**src/rtl/sobol_gen_multi.sv**
```systemverilog
// Multi-dimension Sobol sequence generator: Gray-code XOR update per dimension,
// run-time loadable direction numbers, valid/ready output with optional skip and one-shot mode.
module sobol_gen_multi #(
   parameter int WIDTH = 6,
   parameter int DIMS  = 2,
   parameter int SKIP  = 0,
   parameter int WRAP  = 1
) (
   input  logic                          clk,
   input  logic                          rst,
   input  logic                          en,
   input  logic                          dir_load,
   input  logic [DIMS*WIDTH*WIDTH-1:0]   dir_in,
   output logic                          out_valid,
   input  logic                          out_ready,
   output logic [DIMS*WIDTH-1:0]         out_data,
   output logic [WIDTH-1:0]              out_index,
   output logic                          out_last,
   output logic                          busy
);

   localparam int VW = WIDTH * WIDTH;
   localparam logic [WIDTH-1:0] IDX_MAX   = {WIDTH{1'b1}};
   localparam logic [WIDTH-1:0] SKIP_LAST = WIDTH'(SKIP - 1);

   typedef enum logic [1:0] {
      ST_IDLE = 2'd0,
      ST_SKIP = 2'd1,
      ST_RUN  = 2'd2,
      ST_DONE = 2'd3
   } state_t;

   state_t                    state_r, state_n;
   logic [WIDTH-1:0]          idx_r, idx_n;
   logic [DIMS*WIDTH-1:0]     x_r, x_n;
   logic [DIMS*VW-1:0]        dir_r;
   logic                      out_valid_r, out_last_r, busy_r;
   logic                      xfer_s;

   // Next point: XOR in V[c] where c is the lowest zero bit of idx; the last index wraps to x=0.
   function automatic logic [DIMS*WIDTH-1:0] next_point(
      input logic [DIMS*WIDTH-1:0] x,
      input logic [WIDTH-1:0]      idx,
      input logic [DIMS*VW-1:0]    dir
   );
      logic [WIDTH-1:0]      sel;
      logic [DIMS*WIDTH-1:0] nx;
      sel = ~idx & (idx + WIDTH'(1));
      nx  = x;
      for (int d = 0; d < DIMS; d++) begin
         for (int k = 0; k < WIDTH; k++) begin
            nx[d*WIDTH +: WIDTH] = nx[d*WIDTH +: WIDTH] ^
                                   (dir[d*VW + k*WIDTH +: WIDTH] & {WIDTH{sel[k]}});
         end
      end
      return (idx == IDX_MAX) ? {(DIMS*WIDTH){1'b0}} : nx;
   endfunction

   assign xfer_s    = out_valid_r && out_ready;
   assign out_valid = out_valid_r;
   assign out_last  = out_last_r;
   assign busy      = busy_r;
   assign out_data  = x_r;
   assign out_index = idx_r;

   // Next-state and next-point selection
   always_comb begin
      state_n = state_r;
      idx_n   = idx_r;
      x_n     = x_r;
      case (state_r)
         ST_IDLE: begin
            idx_n = {WIDTH{1'b0}};
            x_n   = {(DIMS*WIDTH){1'b0}};
            if (en) begin
               state_n = (SKIP > 0) ? ST_SKIP : ST_RUN;
            end else begin
               state_n = ST_IDLE;
            end
         end
         ST_SKIP: begin
            if (en) begin
               idx_n = idx_r + WIDTH'(1);
               x_n   = next_point(x_r, idx_r, dir_r);
               if (idx_r == SKIP_LAST) begin
                  state_n = ST_RUN;
               end else begin
                  state_n = ST_SKIP;
               end
            end else begin
               state_n = ST_IDLE;
               idx_n   = {WIDTH{1'b0}};
               x_n     = {(DIMS*WIDTH){1'b0}};
            end
         end
         ST_RUN: begin
            if (!en) begin
               state_n = ST_IDLE;
               idx_n   = {WIDTH{1'b0}};
               x_n     = {(DIMS*WIDTH){1'b0}};
            end else if (xfer_s) begin
               idx_n = idx_r + WIDTH'(1);
               x_n   = next_point(x_r, idx_r, dir_r);
               if ((idx_r == IDX_MAX) && (WRAP == 0)) begin
                  state_n = ST_DONE;
               end else begin
                  state_n = ST_RUN;
               end
            end else begin
               state_n = ST_RUN;
            end
         end
         ST_DONE: begin
            idx_n = {WIDTH{1'b0}};
            x_n   = {(DIMS*WIDTH){1'b0}};
            if (en) begin
               state_n = ST_DONE;
            end else begin
               state_n = ST_IDLE;
            end
         end
         default: begin
            state_n = ST_IDLE;
            idx_n   = {WIDTH{1'b0}};
            x_n     = {(DIMS*WIDTH){1'b0}};
         end
      endcase
   end

   // State, point and registered status outputs
   always_ff @(posedge clk or posedge rst) begin
      if (rst) begin
         state_r     <= ST_IDLE;
         idx_r       <= {WIDTH{1'b0}};
         x_r         <= {(DIMS*WIDTH){1'b0}};
         out_valid_r <= 1'b0;
         out_last_r  <= 1'b0;
         busy_r      <= 1'b0;
      end else begin
         state_r     <= state_n;
         idx_r       <= idx_n;
         x_r         <= x_n;
         out_valid_r <= (state_n == ST_RUN);
         out_last_r  <= (state_n == ST_RUN) && (idx_n == IDX_MAX);
         busy_r      <= (state_n == ST_SKIP) || (state_n == ST_RUN);
      end
   end

   // Direction numbers are only writable while idle
   always_ff @(posedge clk or posedge rst) begin
      if (rst) begin
         dir_r <= {(DIMS*VW){1'b0}};
      end else if ((state_r == ST_IDLE) && dir_load) begin
         dir_r <= dir_in;
      end
   end

endmodule
```
**config.mk**
```make
export PLATFORM = asap7
export DESIGN_NAME = sobol_gen_multi
export DESIGN_NICKNAME = d
export VERILOG_FILES = /design/src/rtl/sobol_gen_multi.sv
export SDC_FILE = /design/constraint.sdc
export NUM_CORES = 1
export LEC_CHECK = 0
export BUFFER_PORTS_ARGS = -buffer_cell BUFx2_ASAP7_75t_R
export CELL_PAD_IN_SITES_DETAIL_PLACEMENT = 0
export CELL_PAD_IN_SITES_GLOBAL_PLACEMENT = 1
export CORE_MARGIN = 1
export CORE_UTILIZATION = 25
export CORNER = TC
export DETAILED_ROUTE_END_ITERATION = 8
export PLACE_DENSITY_LB_ADDON = 0.12
export REMOVE_ABC_BUFFERS = 1
export SYNTH_ARGS = -nofsm -noshare
export SYNTH_HDL_FRONTEND = slang
export SYNTH_SLANG_ARGS = --single-unit
```
**constraint.sdc**
```tcl
# times in ps, capacitances in fF
create_clock -name clk -period 350 [get_ports clk]
set_input_delay 87.5 -clock clk [delete_from_list [all_inputs] [get_ports clk]]
set_output_delay 87.5 -clock clk [all_outputs]
set_load 2 [all_outputs]
```
Word level (Yosys, flattened, before mapping):

Cells that the tools add are included.

* flip-flop bits (word level): 95
* output and inout port bits: 21
* bits of input ports: 77

* bitwise gates (word level): 26
* reductions and logical operators: 7
* equality and inequality tests: 8
* mux-type cells: 14
* add/sub/neg operators: 1

Operators with widths (number)
* 6-bit AND: 13
* 6-bit bitwise XOR: 12
* 12-bit two-way mux: 4
* 12-bit one-hot mux with 3 select lines: 1
* 6-bit two-way mux: 3
* 6-bit one-hot mux with 3 select lines: 1
* 6-bit equality test, second input constant: 2
* 2-bit two-way mux: 4
* 6-bit by 1-bit adder with 6-bit output, second input constant: 1
* 2-bit equality test, second input constant: 3
* 6-bit NOT: 1
* 2-bit one-hot mux with 3 select lines: 1
* 2-bit by 1-bit equality test with 1-bit output, second input constant: 2
* 2-bit OR reduction: 2
* 1-bit logical AND: 3
* 3-bit inequality test, second input constant: 1
* 2-bit zero test: 1
* 1-bit logical OR: 1

Longest topological paths before layout:

* word-level depth: 13
* depth in mapped cells: 7

Worst setup path after synthesis:

Ideal clock, no wire load.

* path type: flip-flop to flip-flop
* from: reg idx_r[1], in the netlist out_index[1]
* to: reg x_r[0], in the netlist out_data[0]
* required time: 341.6 ps
* period minus slack after synthesis: 316.7 ps
* cell stages (with the launch flop): 7
* buffers on the path: 1
* arrival time: 308.2 ps
* slack: 33.3 ps
* path through: DFFASRHQNx1 OR5x1 OR2x6 OA211x2 BUFx6f AO33x2 AO22x2

* cells in the longest elaborated chain, start to end: 12

Ends and longest elaborated chain
* start, declared: line 34 `logic [WIDTH-1:0] idx_r, idx_n;`
* start signal, assigned: line 134 `idx_r <= {WIDTH{1'b0}};`
* start signal, assigned: line 141 `idx_r <= idx_n;`
* 6-bit by 1-bit adder with 6-bit output or 6-bit NOT (tied branches): line 48 `sel = ~idx & (idx + WIDTH'(1));`
* 6-bit AND: line 48
* 6-bit AND: line 53 `(dir[d*VW + k*WIDTH +: WIDTH] & {WIDTH{sel[k]}});`
* 6-bit bitwise XOR (5 in series): line 52 `nx[d*WIDTH +: WIDTH] = nx[d*WIDTH +: WIDTH] ^`
* 12-bit two-way mux *: line 56 `return (idx == IDX_MAX) ? {(DIMS*WIDTH){1'b0}} : nx;`
* 12-bit two-way mux: line 101 `end else if (xfer_s) begin`
* 12-bit two-way mux: line 97 `if (!en) begin`
* 12-bit one-hot mux with 3 select lines *: line 71 `case (state_r)`
* end signal, assigned: line 135 `x_r <= {(DIMS*WIDTH){1'b0}};`
* end signal, assigned: line 142 `x_r <= x_n;`
* end, declared: line 35 `logic [DIMS*WIDTH-1:0] x_r, x_n;`

Mark *: on every way between the ends. The rest lies on a longest branch, timed or not. The select of a mux whose other input is x is not followed.
A chain may end at the register's enable or synchronous reset.

Worst setup path in the final report:

* from: reg idx_r[1], in the netlist out_index[1]
* to: out out_index[1]

RTL lines
* end, declared: line 17 `output logic [WIDTH-1:0] out_index,`

No word-level cell between the ends.

==> metrics.md <==
| Metric | Value |
|---|---|
| Outcome | finished clean |
| Top Layer Used | M5 |
| Final Slew Violations | 0 |
| CTS Root Cell | BUFx4 |
| Flop pwr share | 0.498 |
| P_sw | between 0.2 and 0.25 mW |
| Hold wc startpoint | dir_in[19] |
| Routed wire length on M3 | between 800 and 900 um |
| WL/cell | around 2.4 um |
| Remaining DRCs | 0 |
| Setup violations, final | 0 |
| Global placement routability congestion | approximately 0.54 |
| Slowest stage cell, crit path | DFFASRHQNx1 |
| Non-filler cells, final | ~770 |
| Reg-to-Reg Start | out_index[1] |
| Buf/Inv on CP | 4 |
| Synthesized cell area | between 70 and 80 um^2 |
| # rows | a little over 60 |
| Vias per Instance | slightly below 7 |
| Total Power | 0.6450 mW |
| Most common cell after layout, fill and taps aside | BUFx2 |
| Peak VDD IR | approximately 1400 uV |
| Worst Path Max Fanout | 12 |
| Unrepaired setup endpoints after global routing | false |
| Dpl cell area | roughly 85 um^2 |
| Routed WL | ~1900 um |
| M2 Wirelength | slightly above 800 um |
| Hold path cells | 2 |
| Family with the most delay on the worst path | buffers and inverters |
| Final period util | 0.9687 |
| Port bufs | 97 |
| Worst Setup End Kind | output port |
| Worst-path clk slew | 32 ps |
| Kind of critical path | reg -> out |
| WL M4 | between 100 and 150 um |
| Most frequent cells in the layout | BUFx2 (97), DFFASRHQNx1 (95), TIEHIx1 (95) |
| Leakage power | 61.59 nW |
| CORE AREA | ~280 um^2 |
| Post-DRT Antenna Nets | 0 |
| First-pass GRT wire length | 2829 um |
| Die Y | ~19 um |
| Total GRT Usage | 0.06422 |
| Worst Reg-to-Reg Cells | 6 |
| Post-layout min period | about 340 ps |
| Post-synthesis sequential area ratio | 0.5086 |
| Count of cell types in the netlist | 34 |
| Placed cell count | 754 |
| Avg Cell Area, Syn | ~0.15 um^2 |
| Full die area | about 350 um^2 |
| Die Wd | 18.83 um |
| Pint | between 0.4 and 0.5 mW |
| Synth Warn # | 1 |
| CP cell instances | BUFx3 > INVx1 > BUFx4f > BUFx2 |
| Crit start category | flop |
| P per Cell Area | roughly 7400 nW/um^2 |
| Io pins | 98 |
| Hold Slack | 34.87 ps |
| Hold EP | dir_r[19] |
| Worst rel slew slack | 0.4291 |
| Hold Buf Count CTS | 0 |
| Switching Share | 0.3232 |
| P&R area growth vs syn | 22.80% |
| Finished Cell Area | 86.94 um^2 |
| WP data arrival | between 200 and 300 ps |
| Max-cap violations | 0 |
| Hold WC Path Type | in -> reg |
| CP required | ~260 ps |
| Ratio of cells with drive above 1 in the final layout | 0.4499 |
| CTS sink cnt | 95 |
| CP peak stage delay | just over 70 ps |
| Reg2Reg Setup Slack | about 15 ps |
| Number of global-route vias before repair | between 4000 and 5000 |
| Drt first pass iters | 4 |
| Antenna diodes | 0 |
| Seq cells post-synth | 95 |
| GRT overflow | 0 |
| Max Fclk | between 2000 and 3000 MHz |
| Clock buffer count from CTS | 9 |
| Worst-Margin Slew | 182.7 ps |
| Comb pwr share | 0.215 |
| Cell count after synthesis | roughly 460 |
| Worst Skew | 4.810 ps |
| CTS tree | built |
| Initial Util | 0.2518 |
| Clock power share | 0.287 |
| Initial DRC Count | roughly 140 |
| DP HPWL | between 1000 and 1500 um |
| Hold Vio Cnt, Final | 0 |
| Worst-skew pair later-pin latency | 68 ps |
| Layout Nets | approximately 720 |
| Clock Tree Buf Depth | 2 |
| Largest net degree at the start of global routing | 91 |
| # H-tree levels | 3 |
| Via count | ~5300 |
| Reg2reg end | out_data[2] |
worst max-delay path by stage:
stage	start	to	slack (ps)	cells past startpoint
after floorplan	state_r[0]	dir_r[0]	-344	3
after global placement	out_index[2]	out_data[3]	10	5
after detailed placement	out_index[2]	out_data[3]	6	5
after CTS	out_index[0]	out_index[0]	-1	4
after global routing	out_index[1]	out_index[1]	1	4
final	out_index[1]	out_index[1]	11	4
what timing repair did:
action / in CTS / in global routing
endpoints found under the setup margin: 2 / 15
resized for setup: 1 / 7
pin swaps: 0 / 1
cloned: 0 / 1
setup buffers: 2 / 0
synthesized netlist by cell type:
| master | instances | area share |
|---|---|---|
| AO21x1 | 2 | 0.0025 |
| OA33x2 | 12 | 0.025 |
| AOI21x1 | 3 | 0.0049 |
| OAI22x1 | 1 | 0.0021 |
| OAI21x1 | 2 | 0.0033 |
| OR4x1 | 1 | 0.0014 |
| XNOR2x2 | 1 | 0.0023 |
| BUFx6f | 1 | 0.0021 |
| AND4x1 | 2 | 0.0029 |
| BUFx2 | 33 | 0.034 |
| TIEHIx1 | 1 | 0.00062 |
| OA211x2 | 15 | 0.025 |
| XOR2x2 | 1 | 0.0023 |
| OR5x1 | 1 | 0.0016 |
| AO211x2 | 1 | 0.0033 |
| AND2x2 | 16 | 0.020 |
| AND5x1 | 2 | 0.0033 |
| OR2x2 | 3 | 0.0037 |
| BUFx3 | 1 | 0.0012 |
| OR2x6 | 1 | 0.0025 |
| AO22x2 | 7 | 0.014 |
| AO32x1 | 2 | 0.0033 |
| AND3x1 | 4 | 0.0049 |
| AO33x2 | 11 | 0.023 |
| AOI22x1 | 1 | 0.0021 |
| OA21x2 | 87 | 0.13 |
| DFFASRHQNx1 | 95 | 0.51 |
| NOR3x1 | 1 | 0.0023 |
| OR3x1 | 30 | 0.037 |
| AO31x2 | 1 | 0.0033 |
| NAND2x1 | 87 | 0.11 |
| INVx1 | 27 | 0.017 |
| NOR2x1 | 1 | 0.0012 |
| AO22x1 | 4 | 0.0074 |
routing by layer:
| metal | track usage | vias up |
|---|---|---|
| M3 | 0.1224 | 263 |
| M6 | 0 | 0 |
| M2 | 0.1542 | 3051 |
| M7 | 0 | - |
| M5 | 0.02348 | 0 |
| M1 | - | 1896 |
| M4 | 0.01504 | 68 |
cells by family (layout without fill, tap and decap cells):
logic type             Yosys count  count (layout)  share of synthesized area
AO/OA/AOI/OAI                  149             150                     0.2440
other                            1              95                  0.0006178
flip-flops                      95              95                     0.5086
XOR/XNOR                         2               2                   0.004530
buffers and inverters           62             158                    0.05395
AND/OR/NAND/NOR                149             149                     0.1882
stage by stage:
step                      setup TNS, ps    util  worst slack [ps]
after global placement                0  0.3018             10.43
after CTS                        -1.254  0.3083            -1.254
after detailed placement              0  0.3018             6.190
after global routing                  0  0.3093             1.411
after floorplan                  -24884       -            -344.3
final                                 0  0.3093             10.95
sequential cells by signal, summed over array words and instances (netlist names):
name       count
dir_r         72
out_data      12
busy           1
out_index      6
out_valid      1
out_last       1
state_r        2
layout make-up:
cell class | instances | area [um^2]
clock buffers | 10 | 1.094
clock inverters | 6 | 0.5395
fillers | 1363 | 194.2
inverters | 27 | 1.254
multi-input cells | 301 | 31.04
flip-flops and latches | 95 | 36.01
well taps | 124 | 3.616
tie cells | 95 | 4.155
repair buffers | 115 | 9.229
power groups by stage:
stage                     Sequential [mW]  Clock, mW  Combinational (mW)
final                               0.321      0.185               0.138
after global routing                0.323      0.199               0.146
after CTS                           0.322      0.190               0.138
after detailed placement            0.330          0               0.137
after global placement              0.330          0               0.137
after floorplan                     0.328          0               0.109
No activity file was read; power rests on OpenSTA's default activity.
